$ cat config.mk
export PLATFORM = asap7
export DESIGN_NAME = load_store_unit
export DESIGN_NICKNAME = d
export VERILOG_FILES = /design/src/rtl/load_store_unit.sv
export SDC_FILE = /design/constraint.sdc
export NUM_CORES = 1
export LEC_CHECK = 0
export BUFFER_PORTS_ARGS = -buffer_cell BUFx2_ASAP7_75t_R
export CAP_MARGIN = 20
export CORE_ASPECT_RATIO = 0.75
export CORE_MARGIN = 3
export CORE_UTILIZATION = 54
export CORNER = WC
export CTS_BUF_LIST = BUFx8_ASAP7_75t_R
export CTS_CLUSTER_SIZE = 20
export DETAILED_ROUTE_END_ITERATION = 6
export PLACE_DENSITY = 0.95
export RECOVER_POWER = 100
export SETUP_SLACK_MARGIN = 2.0
export SLEW_MARGIN = 20
export SYNTH_ARGS = -nofsm -noshare
export SYNTH_HDL_FRONTEND = slang
export SYNTH_SLANG_ARGS = --single-unit
export TNS_END_PERCENT = 50
$ cat constraint.sdc
# times in ps, capacitances in fF
create_clock -name clk -period 435 [get_ports clk]
set_input_delay 43.5 -clock clk [delete_from_list [all_inputs] [get_ports clk]]
set_output_delay 43.5 -clock clk [all_outputs]
set_load 1 [all_outputs]
$ cat src/rtl/load_store_unit.sv
// load_store_unit: memory-access stage behind the 32-bit ALU.
// Accepts one load/store from EX, issues it to data memory over a valid/ready
// port and, for loads, aligns and extends the response before handing it to
// writeback. Misaligned or illegal ops never reach memory and raise a pulse.
//
// Ports:
//   clk, rst                    clock, synchronous active-high reset
//   req_valid/req_ready         EX handshake (req_ready low = pipeline stall)
//   req_store, req_funct3       op kind and RISC-V width code
//   req_addr, req_wdata, req_rd effective address, store data, load dest tag
//   mem_req_valid/mem_req_ready memory request handshake
//   mem_addr, mem_we, mem_wdata word address, byte write mask, lane data
//   mem_resp_valid/_data        load response (always accepted in WAIT_RESP)
//   wb_valid, wb_rd, wb_data    load result, one-cycle pulse
//   misaligned                  one-cycle pulse for a misaligned/illegal op
//
// state     | meaning
// ----------+-------------------------------------------------------------
// IDLE      | ready for a new op
// REQ       | memory request presented, waiting for mem_req_ready
// WAIT_RESP | load issued, waiting for mem_resp_valid
// ERR       | misaligned/illegal op, misaligned pulsed for one cycle
module load_store_unit (
  input  logic        clk,
  input  logic        rst,
  input  logic        req_valid,
  output logic        req_ready,
  input  logic        req_store,
  input  logic [2:0]  req_funct3,
  input  logic [31:0] req_addr,
  input  logic [31:0] req_wdata,
  input  logic [4:0]  req_rd,
  output logic        mem_req_valid,
  input  logic        mem_req_ready,
  output logic [31:0] mem_addr,
  output logic [3:0]  mem_we,
  output logic [31:0] mem_wdata,
  input  logic        mem_resp_valid,
  input  logic [31:0] mem_resp_data,
  output logic        wb_valid,
  output logic [4:0]  wb_rd,
  output logic [31:0] wb_data,
  output logic        misaligned
);

  typedef enum logic [1:0] {S_IDLE, S_REQ, S_WAIT_RESP, S_ERR} state_t;

  state_t      state_q, state_d;
  logic        store_q, store_d;
  logic [2:0]  funct3_q, funct3_d;
  logic [31:0] addr_q, addr_d;
  logic [31:0] wdata_q, wdata_d;
  logic [4:0]  rd_q, rd_d;
  logic        wb_valid_q, wb_valid_d;
  logic [31:0] wb_data_q, wb_data_d;
  logic [4:0]  wb_rd_q, wb_rd_d;

  logic        req_bad;
  logic [1:0]  off;
  logic [31:0] shifted;
  logic [31:0] load_val;

  // Legality and alignment are judged on the incoming op so the error path
  // is decided at accept time and memory is never touched.
  always_comb begin
    req_bad = 1'b0;
    if (req_store) begin
      case (req_funct3)
        3'b000:  req_bad = 1'b0;
        3'b001:  req_bad = req_addr[0];
        3'b010:  req_bad = |req_addr[1:0];
        default: req_bad = 1'b1;
      endcase
    end else begin
      case (req_funct3)
        3'b000, 3'b100: req_bad = 1'b0;
        3'b001, 3'b101: req_bad = req_addr[0];
        3'b010:         req_bad = |req_addr[1:0];
        default:        req_bad = 1'b1;
      endcase
    end
  end

  assign off = addr_q[1:0];

  always_comb begin
    mem_we    = 4'b0000;
    mem_wdata = wdata_q;
    case (funct3_q[1:0])
      2'b00:   mem_wdata = {4{wdata_q[7:0]}};
      2'b01:   mem_wdata = {2{wdata_q[15:0]}};
      default: mem_wdata = wdata_q;
    endcase
    if (state_q == S_REQ && store_q) begin
      case (funct3_q[1:0])
        2'b00:   mem_we = 4'b0001 << off;
        2'b01:   mem_we = 4'b0011 << off;
        default: mem_we = 4'b1111;
      endcase
    end
  end

  assign shifted = mem_resp_data >> {off, 3'b000};

  always_comb begin
    case (funct3_q)
      3'b000:  load_val = {{24{shifted[7]}}, shifted[7:0]};
      3'b100:  load_val = {24'h000000, shifted[7:0]};
      3'b001:  load_val = {{16{shifted[15]}}, shifted[15:0]};
      3'b101:  load_val = {16'h0000, shifted[15:0]};
      default: load_val = mem_resp_data;
    endcase
  end

  always_comb begin
    state_d    = state_q;
    store_d    = store_q;
    funct3_d   = funct3_q;
    addr_d     = addr_q;
    wdata_d    = wdata_q;
    rd_d       = rd_q;
    wb_valid_d = 1'b0;
    wb_data_d  = wb_data_q;
    wb_rd_d    = wb_rd_q;
    case (state_q)
      S_IDLE: begin
        if (req_valid) begin
          store_d  = req_store;
          funct3_d = req_funct3;
          addr_d   = req_addr;
          wdata_d  = req_wdata;
          rd_d     = req_rd;
          state_d  = req_bad ? S_ERR : S_REQ;
        end
      end
      S_REQ: begin
        if (mem_req_ready) state_d = store_q ? S_IDLE : S_WAIT_RESP;
      end
      S_WAIT_RESP: begin
        if (mem_resp_valid) begin
          wb_valid_d = 1'b1;
          wb_data_d  = load_val;
          wb_rd_d    = rd_q;
          state_d    = S_IDLE;
        end
      end
      default: state_d = S_IDLE;
    endcase
  end

  always_ff @(posedge clk) begin
    if (rst) begin
      state_q    <= S_IDLE;
      store_q    <= 1'b0;
      funct3_q   <= 3'b000;
      addr_q     <= 32'h0;
      wdata_q    <= 32'h0;
      rd_q       <= 5'h0;
      wb_valid_q <= 1'b0;
      wb_data_q  <= 32'h0;
      wb_rd_q    <= 5'h0;
    end else begin
      state_q    <= state_d;
      store_q    <= store_d;
      funct3_q   <= funct3_d;
      addr_q     <= addr_d;
      wdata_q    <= wdata_d;
      rd_q       <= rd_d;
      wb_valid_q <= wb_valid_d;
      wb_data_q  <= wb_data_d;
      wb_rd_q    <= wb_rd_d;
    end
  end

  assign req_ready     = (state_q == S_IDLE) && !rst;
  assign mem_req_valid = (state_q == S_REQ);
  assign mem_addr      = {addr_q[31:2], 2'b00};
  assign misaligned    = (state_q == S_ERR);
  assign wb_valid      = wb_valid_q;
  assign wb_data       = wb_data_q;
  assign wb_rd         = wb_rd_q;

endmodule

==> flow_summary.yaml, run 1 <==
cts:
  cts_buffer_depth: 2
  clock-root-buffer: "BUFx8"
  htreeDepth: 4
  cts_sinks: 113
  clk_pin_slew_worst_paths_ps: 22
  cts_inserted_buffers: 17
  clock_latency_ps: 89
  cts_tree: "built"
setup_path:
  cpPeakStageDelay_ps: 86
  crit_required_ps: 392
  cpLargestDelayFamily: "buffers and inverters"
  crit_cells: 6
  regToRegSetupSlack_ps: 9
  end_kind: "primary output"
  arrival_ps: 383
  worstSetupPathType: "flip-flop to primary output"
  rr_worst_depth: 7
  cp_cell_sequence: "INVx2, BUFx6f, NAND2x1, OA211x2, AO21x1, BUFx3"
  crit_buf_inv: 3
  cp_max_fo: 8
  slowest_stage: "DFFHQNx1"
  worstSetupStartpointType: "flip-flop"
power_and_ir_drop:
  power_frac_comb: 0.298
  peakVddDrop_v: 0.00293
  pwr-share-clk: 0.295
  p_leak_nw: 1320
  pwr_density_cell_nw_per_um2: 6800
  p_sw_frac: 0.300
  power_w: 0.000726
  seq_power_share: 0.407
  p_int_w: 0.000507
  p_switching_w: 0.000218
synthesis:
  yosysUniqueCellTypes: 27
  ys_seq_area_frac: 0.365
  ys_seq_elements: 113
  syn-cell-area_um2: 90.2
  avgSynthCellArea_um2: 0.120
  yosys_warnings: 1
  synth-main-ff-cell: "DFFHQNx1"
  async_reset_ff_frac: 0
  netlist_instances: 751
cells_and_area:
  n_fill_cell: 767
  post-route-util: 0.665
  final_area_um2: 107
  drive_gt1_frac: 0.531
  final_nets: 1009
  area_delta_synth_final_pct: 18.3
  antenna_cells: 0
sta:
  rsz0062_at_grt: "true"
  report.final.slew_viol_count: 0
  maxSlewHeadroom: 0.146
  setup_tns_ps: 0
  clock.fmax_mhz: 2340
  min_period_ps: 427
  hold_viol_final: 0
  setup_violations: 0
  worst_pin_slew_ps: 273
  fin_crit_sh: 0.981
  holdWs_ps: 2.77
  finClkSkew_ps: 5.85
placed_design:
  port_buffers: 216
  placed_area_um2: 97.5
  place_congestion: 0.565
  dp_hpwl_um: 1950
routing:
  viasPerCell: 7.08
  drt_iter0_markers: 188
  vias: 7006
  drt_wl_total_um: 2540
  wl_m3_um: 1060
  m2_length_um: 749
  dr.pass1.iters: 4
  antenna_left: 0
  drc: 0
  dr_wl_m4_um: 485
  wl_per_cell_um: 2.57
flow_run:
  drv_cap: 0
grt:
  grt-ovfl-total: 0
  grt_pass1_vias: 6328
  grt_first_pass_wirelength_um: 3520
  grt_max_degree: 65
  grtUsageTotal: 0.0785
floorplan:
  fp.coreArea_um2: 160
  ios: 219
  die_h_um: 17.2
  start_util: 0.562
  die_area_um2: 360
  die_w_um: 20.9
  rows: 40
worst_hold_path:
  hp-class: "primary input to flip-flop"
  hold-path-cell-count: 3
status:
  status: "finished clean"
## path summary, 6_finish.rpt
path | start | to
max | funct3_q[0] | mem_wdata[30]
min | mem_resp_data[24] | wb_data[24]
max reg2reg | addr_q[1] | wb_data[22]
min reg2reg | wb_data[23] | wb_data[23]
## per-layer routing
metal  part of all wire  global-route usage
M7                    0                   0
M6                    0                   0
M5                0.096              0.0487
M4                 0.19              0.0734
M3                 0.42               0.133
M2                 0.29               0.138
## cells in the mapped netlist (all sizes together) (4+ instances only)
| cell type | count | share of area |
|---|---|---|
| AO32 | 7 | 0.0091 |
| INV | 97 | 0.047 |
| AND3 | 5 | 0.0048 |
| AO21 | 18 | 0.017 |
| AOI221 | 24 | 0.054 |
| BUF | 179 | 0.15 |
| AOI21 | 17 | 0.022 |
| NOR2 | 4 | 0.0039 |
| OAI22 | 7 | 0.011 |
| OR2 | 8 | 0.0078 |
| OR4 | 4 | 0.0045 |
| OAI21 | 8 | 0.010 |
| OA21 | 35 | 0.040 |
| OA211 | 90 | 0.12 |
| AO221 | 6 | 0.0097 |
| NAND2 | 115 | 0.11 |
| DFFHQN | 113 | 0.37 |
| AND2 | 6 | 0.0058 |
| OR3 | 4 | 0.0039 |
## cells in the final DEF, fill, tap and decap left out, types with 6 or more instances in the layout
cell type,count
NAND2x1,114
AOI21x1,17
OA211x2,90
BUFx6f,9
AOI221x1,24
BUFx8,18
AO32x1,7
BUFx2,284
BUFx3,11
OAI22x1,7
OAI21x1,8
DFFHQNx1,112
AND2x2,6
INVx2,8
AO221x1,6
OR2x2,8
INVx1,93
AO21x1,18
OA21x2,35
## cell families (layout without fill, tap and decap cells)
kind of cell	after synthesis	count (layout)	share of synthesized area
other	1	2	0.000485
AND/OR/NAND/NOR	147	147	0.144
flip-flops	113	113	0.365
AO/OA/AOI/OAI	214	214	0.293
buffers and inverters	276	434	0.197
## layout make-up
class	instances	area, um^2	share of cell area
clock buffers	18	3.15	0.0295
clock inverters	12	0.860	0.00806
inverters	97	4.37	0.0410
multi-input cells	361	39.4	0.370
flip-flops and latches	113	33.0	0.309
well taps	80	2.33	0.0219
tie cells	2	0.0875	0.000820
repair buffers	307	23.5	0.220
## timing repair
action                                  4_1_cts  5_1_grt
hold buffers                                  4       44
pin swaps                                     4        6
endpoints found under the setup margin       26       35
cloned                                        1        0
gates resized for setup                      19       16
setup buffers                                 8        6
endpoints found under the hold margin         4       44
## power by group through the flow
stage / combinational, W / sequential, W / clock [W]
4_1_cts: 0.000206 / 0.000296 / 0.000214
6_report: 0.000216 / 0.000296 / 0.000214
3_5_place_dp: 0.000198 / 0.000304 / 0
2_1_floorplan: 0.000170 / 0.000301 / 0
3_3_place_gp: 0.000196 / 0.000303 / 0
5_1_grt: 0.000227 / 0.000297 / 0.000224
## through the flow
stage	worst slack [ps]	cells
6_report	8.22	990
5_1_grt	-3.71	990
4_1_cts	1.99	940
3_5_place_dp	30.4	897
3_3_place_gp	36.7	897
2_1_floorplan	26.3	752
## worst min-delay path, cell delays in order
cell      delay (ps)
BUFx2             26
AOI21x1           18
AOI221x1          21
## state kept, by name (all words and copies together), names as in the netlist
register  count
rd_q          5
wdata_q      32
state_q       2
store_q       1
wb_rd         5
funct3_q      3
wb_data      32
wb_valid      1
addr_q       32
Note: power is estimated with default switching activity, not from simulation.
==> run 2: changes to the inputs <==
--- a/config.mk
+++ b/config.mk
@@ -5,11 +5,12 @@
 export SDC_FILE = /design/constraint.sdc
 export NUM_CORES = 1
 export LEC_CHECK = 0
+export ABC_AREA = 1
 export BUFFER_PORTS_ARGS = -buffer_cell BUFx2_ASAP7_75t_R
 export CAP_MARGIN = 20
 export CORE_ASPECT_RATIO = 0.75
 export CORE_MARGIN = 3
-export CORE_UTILIZATION = 54
+export CORE_UTILIZATION = 55
 export CORNER = WC
 export CTS_BUF_LIST = BUFx8_ASAP7_75t_R
 export CTS_CLUSTER_SIZE = 20
==> run 2 against run 1 <==
  * Die area is 1.8% higher
  * Sequential share of layout area shrank 1.3 points
  * Synthesized area up 4.6%
  * Wire length increased by 0.91%
  * First-iteration DRC count is 12% higher
  * Via count is 4.6% higher
  * Clock skew rose by 1.6 ps
  * Utilization up 0.27 points
  * Maximum frequency down 1.3%
  * Synthesized cell count up 14%
  * Critical path type is now flip-flop to flip-flop
  * Critical endpoint is now addr_q[3]
  * Largest power group unchanged
==> flow_summary.yaml, run 2 <==
status:
  status: "finished clean"
setup_path:
  rr_worst_depth: 4
  crit_buf_inv: 2
  r2r-end: "addr_q[3]"
  cp_cell_sequence: "BUFx2, AND3x1, BUFx3, OA211x2"
  cp_max_fo: 58
  end_kind: "flip-flop"
  cpPeakStageDelay_ps: 117
  worstSetupStartpointType: "flip-flop"
  crit_required_ps: 499
  worstSetupPathType: "flip-flop to flip-flop"
  arrival_ps: 496
  r2r-start: "state_q[1]"
  cpLargestDelayFamily: "buffers and inverters"
  slowest_stage: "BUFx3"
  regToRegSetupSlack_ps: 3
sta:
  worst_pin_slew_ps: 262
  min_period_ps: 432
  setup_violations: 0
  maxSlewHeadroom: 0.181
  report.final.slew_viol_count: 0
  clock.fmax_mhz: 2310
  rsz0062_at_grt: "true"
  finClkSkew_ps: 7.40
  final.setup.worst_slack_ps: 2.55
  setup_tns_ps: 0
  fin_crit_sh: 0.994
  hold_viol_final: 0
cts:
  htreeDepth: 4
  cts_buffer_depth: 2
  cts_sinks: 113
  clock-root-buffer: "BUFx8"
  clock_latency_ps: 90
  cts_tree: "built"
  cts_inserted_buffers: 17
  clk_pin_slew_worst_paths_ps: 21
routing:
  vias: 7325
  m2_length_um: 764
  drt_iter0_markers: 210
  viasPerCell: 6.66
  antenna_left: 0
  wl_per_cell_um: 2.33
  drc: 0
  dr.pass1.iters: 4
  drt_wl_total_um: 2560
  dr_wl_m4_um: 486
  wl_m3_um: 1070
flow_run:
  drv_cap: 0
synthesis:
  yosys_warnings: 1
  syn-cell-area_um2: 94.3
  avgSynthCellArea_um2: 0.110
  netlist_instances: 854
  synth_area_leader_cell: "DFFHQNx1"
  synth_common_cells: "INVx1, BUFx2, DFFHQNx1"
  yosys.cell_count.top_type: "INVx1"
  synth_top_area_share: 0.349
  async_reset_ff_frac: 0
  ys_seq_area_frac: 0.349
  ys_top_cells_by_area: "DFFHQNx1, BUFx2, INVx1"
  ys_seq_elements: 113
  synth-main-ff-cell: "DFFHQNx1"
  yosysUniqueCellTypes: 26
cells_and_area:
  area_delta_synth_final_pct: 18.1
  drive_gt1_frac: 0.417
  final_cell_mix: "BUFx2, INVx1, DFFHQNx1, NAND2x1, AO21x1"
  n_fill_cell: 806
  antenna_cells: 0
  final_nets: 1116
  layout_commonest_cell: "BUFx2"
power_and_ir_drop:
  peakVddDrop_v: 0.00356
  p_leak_nw: 1420
  pwr_density_cell_nw_per_um2: 6920
worst_hold_path:
  min-delay-start: "mem_resp_data[20]"
  hp-class: "primary input to flip-flop"
  hold_path_end: "wb_data[20]"
  hold-path-cell-count: 3
placed_design:
  dp_hpwl_um: 2000
  port_buffers: 216
  place_congestion: 0.572
  post-place-ws_ps: -2.42
floorplan:
  die_w_um: 21.1
  ios: 219
  die_h_um: 17.3
  fp.coreArea_um2: 167
  rows: 41
  start_util: 0.566
  die_area_um2: 366
grt:
  grt_max_degree: 59
  grt_first_pass_wirelength_um: 3680
  grt_pass1_vias: 6863
  grt-ovfl-total: 0
  grtUsageTotal: 0.0802
-- run 2: cell types whose count changed in the layout (fill, tap and decap cells not counted), moves of 7 or more --
cell / delta
AND2x2: +10
AO21x1: +54
AO32x1: -7
AOI21x1: +34
AOI221x1: -23
AOI22x1: +9
BUFx2: -23
INVx1: +88
NAND2x1: -38
NOR2x1: +36
OA211x2: -30
OA21x2: -9
OAI21x1: +15
OR2x2: -8
-- run 2: tightest hold or removal path, cell delays in order --
cell and delay [ps]:
BUFx2 33, AOI21x1 22, AOI21x1 16
-- run 2: final cells by class --
type	instances	area (um^2)	area share
clock buffers	19	3.32	0.0298
flip-flops and latches	113	33.0	0.296
tie cells	2	0.0875	0.000785
well taps	82	2.39	0.0215
repair buffers	283	21.8	0.196
multi-input cells	406	41.7	0.374
inverters	183	8.24	0.0740
clock inverters	12	0.846	0.00759
-- run 2: repair_timing --
action                                  4_1_cts  5_1_grt
gates cloned                                  0        1
pin swaps                                     0        1
endpoints found under the setup margin       36       21
setup buffers                                10       10
hold endpoints to repair                     17        2
hold buffers                                 17        2
resized for setup                            10       12
-- run 2: routing by layer --
| layer | up-vias | part of all wire | GRT usage |
|---|---|---|---|
| M7 | - | 0 | 0 |
| M2 | 3734 | 0.30 | 0.137 |
| M5 | 0 | 0.093 | 0.0456 |
| M4 | 137 | 0.19 | 0.0758 |
| M6 | 0 | 0 | 0 |
| M3 | 551 | 0.42 | 0.142 |
| M1 | 2903 | - | - |
-- run 2: cells by family (layout without fill, tap and decap cells) --
logic type / after synthesis / in the layout / synth area share
simple gates: 149 / 149 / 0.142
other cells: 1 / 2 / 0.000464
flops: 113 / 113 / 0.349
buf+inv: 334 / 497 / 0.209
compound gates: 257 / 257 / 0.300
-- run 2: stage by stage --
step	power, W	hold slack, ps	area (um^2)	utilization	std cells
final	0.000771	6.18	111	0.668	1100
after global routing	0.000796	1.75	111	0.668	1100
after floorplan	0.000503	52.4	94.4	-	855
after detailed placement	0.000542	78.0	103	0.620	1029
after global placement	0.000538	77.7	103	0.620	1029
after CTS	0.000766	0.492	110	0.661	1087
-- run 2: worst max path at each step --
stage                      from       endpoint  slack [ps]  cells after the start
global route        funct3_q[1]  mem_wdata[16]         -10                      4
detailed placement    addr_q[0]    wb_data[28]          -2                      6
global placement      addr_q[0]    wb_data[19]          13                      6
floorplan           funct3_q[0]    wb_data[21]          23                      7
finish               state_q[1]      addr_q[3]           3                      4
CTS                  state_q[1]      mem_we[0]         0.7                      5
-- run 2: where the power goes --
part	leakage, nW	internal, W	total (W)	switching (W)
registers	309	0.000285	0.000299	0.0000134
logic	1040	0.000117	0.000252	0.000134
clock network	74.7	0.000123	0.000220	0.0000970
==> run 3: changes to the inputs <==
--- a/config.mk
+++ b/config.mk
@@ -6,15 +6,14 @@
 export NUM_CORES = 1
 export LEC_CHECK = 0
 export ABC_AREA = 1
-export BUFFER_PORTS_ARGS = -buffer_cell BUFx2_ASAP7_75t_R
 export CAP_MARGIN = 20
 export CORE_ASPECT_RATIO = 0.75
-export CORE_MARGIN = 3
-export CORE_UTILIZATION = 55
+export CORE_UTILIZATION = 65
 export CORNER = WC
 export CTS_BUF_LIST = BUFx8_ASAP7_75t_R
 export CTS_CLUSTER_SIZE = 20
 export DETAILED_ROUTE_END_ITERATION = 6
+export DONT_BUFFER_PORTS = 1
 export PLACE_DENSITY = 0.95
 export RECOVER_POWER = 100
 export SETUP_SLACK_MARGIN = 2.0
==> run 3 against run 2 <==
  * Clock-buffer cell count up 2
  * Flip-flop and latch count unchanged
  * Cell area down 12%
  * Clock power about the same
  * Wire length down 20%
  * Highest routed layer unchanged
==> flow_summary.yaml, run 3 (synthesis results as in run 2) <==
setup_path:
  cpPeakStageDelay_ps: 104
  slowest_stage: "DFFHQNx2"
  end_kind: "primary output"
  arrival_ps: 380
  cp_cell_sequence: "BUFx2, NAND2x1, BUFx6f, NOR2x1, AO221x1"
  cp_max_fo: 16
  worstSetupPathType: "flip-flop to primary output"
  rr_worst_depth: 9
  crit_required_ps: 392
  worstSetupStartpointType: "flip-flop"
sta:
  report.final.slew_viol_count: 0
  rsz0062_at_grt: "false"
  hold_viol_final: 0
  min_period_ps: 423
  clock.fmax_mhz: 2360
  finClkSkew_ps: 5.65
  worst_pin_slew_ps: 200
  setup_violations: 0
  final.setup.worst_slack_ps: 11.7
  fin_crit_sh: 0.973
  setup_tns_ps: 0
  maxSlewHeadroom: 0.375
grt:
  grt_max_degree: 63
  busiest_layer: "M3"
  grtUsageTotal: 0.124
  globalRoutem3Util: 0.244
  m4_usage: 0.0782
  grt_pass1_vias: 6172
  grt_first_pass_wirelength_um: 3070
  grt-ovfl-total: 0
  use_m2: 0.240
cells_and_area:
  seqCellArea_um2: 33.0
  layout_commonest_cell: "INVx1"
  antenna_cells: 0
  n_fill_cell: 650
  final_cell_mix: "INVx1, DFFHQNx1, BUFx2, NAND2x1, AO21x1"
  area_delta_synth_final_pct: 4.14
  final_nets: 938
  post-route-util: 0.690
  multi_input_area_um2: 41.7
  drive_gt1_frac: 0.293
floorplan:
  die_h_um: 12.4
  ios: 219
  die_area_um2: 198
  die_w_um: 15.9
  start_util: 0.663
  fp.coreArea_um2: 142
  rows: 38
routing:
  dr.pass1.iters: 4
  drc: 0
  drt_wl_total_um: 2040
  wl_per_cell_um: 2.23
  antenna_left: 0
  viasPerCell: 7.26
  vias: 6642
  drt_iter0_markers: 145
power_and_ir_drop:
  pwr_density_cell_nw_per_um2: 7500
  peakVddDrop_v: 0.00340
  p_leak_nw: 1170
placed_design:
  post-place-ws_ps: -31.2
  place_congestion: 0.606
  dp_hpwl_um: 1390
  port_buffers: 0
cts:
  cts_sinks: 113
  clock-root-buffer: "BUFx8"
  cts_inserted_buffers: 17
  htreeDepth: 4
  clk_pin_slew_worst_paths_ps: 21
  cts_buffer_depth: 2
  clock_latency_ps: 88
  cts_tree: "built"
status:
  status: "finished clean"
worst_hold_path:
  hp-class: "primary input to flip-flop"
  hold-path-cell-count: 3
flow_run:
  drv_cap: 0
-- run 3: cell count changes in the layout (fill, tap and decap cells not counted), sizes merged --
cell,previous run,this run
BUF,302,126
INV,195,192
-- run 3: layout make-up --
| class | instances | area share |
|---|---|---|
| multi-input combinational | 406 | 0.424 |
| timing repair buffer | 105 | 0.0901 |
| clock buffer | 21 | 0.0374 |
| sequential | 113 | 0.336 |
| inverter | 183 | 0.0838 |
| tie | 2 | 0.000890 |
| tap | 76 | 0.0226 |
| clock inverter | 9 | 0.00519 |
-- run 3: stage by stage --
| stage | instances | area, um^2 | total power, W | hold WS, ps |
|---|---|---|---|---|
| floorplan | 855 | 94.4 | 0.000503 | 52.4 |
| global placement | 802 | 87.4 | 0.000491 | 39.4 |
| detailed placement | 802 | 87.4 | 0.000493 | 39.5 |
| CTS | 904 | 97.2 | 0.000731 | 0.0302 |
| global route | 915 | 98.3 | 0.000758 | 0.307 |
| finish | 915 | 98.3 | 0.000737 | 3.98 |
-- run 3: worst paths after layout --
| path | start | endpoint | slack (ps) |
|---|---|---|---|
| setup / recovery | funct3_q[1] | mem_wdata[25] | 12 |
| hold reg to reg | wb_rd[4] | wb_rd[4] | 78 |
| setup reg to reg | addr_q[0] | wb_data[12] | 18 |
| hold / removal | req_addr[26] | addr_q[26] | 4 |
-- run 3: report_power, final --
group	switching (W)	total (W)	leakage, nW	internal, W
Sequential	0.0000129	0.000298	309	0.000285
Clock	0.0000908	0.000222	75.3	0.000131
Combinational	0.000123	0.000216	784	0.0000924
Total	0.000227	0.000737	1170	0.000509
-- run 3: per-layer routing --
layer / vias up / routed length [um] / part of all wire
M3: 617 / 932 / 0.46
M5: 0 / 141 / 0.069
M7: - / 0 / 0
M2: 3328 / 603 / 0.30
M6: 0 / 0 / 0
M1: 2546 / - / -
M4: 151 / 362 / 0.18
-- run 3: critical path, delay by kind of cell, from the launching register on --
kind,cells,cell delay [ps]
flip-flops,1,104
buffers and inverters,2,84
AO/OA/AOI/OAI,1,57
AND/OR/NAND/NOR,2,45
-- run 3: what timing repair did --
action,4_1_cts,5_1_grt
setup buffers,6,6
setup endpoints to repair,28,24
endpoints found under the hold margin,50,5
gates cloned,0,1
pin swaps,9,1
resized for setup,8,10
hold buffers,66,5
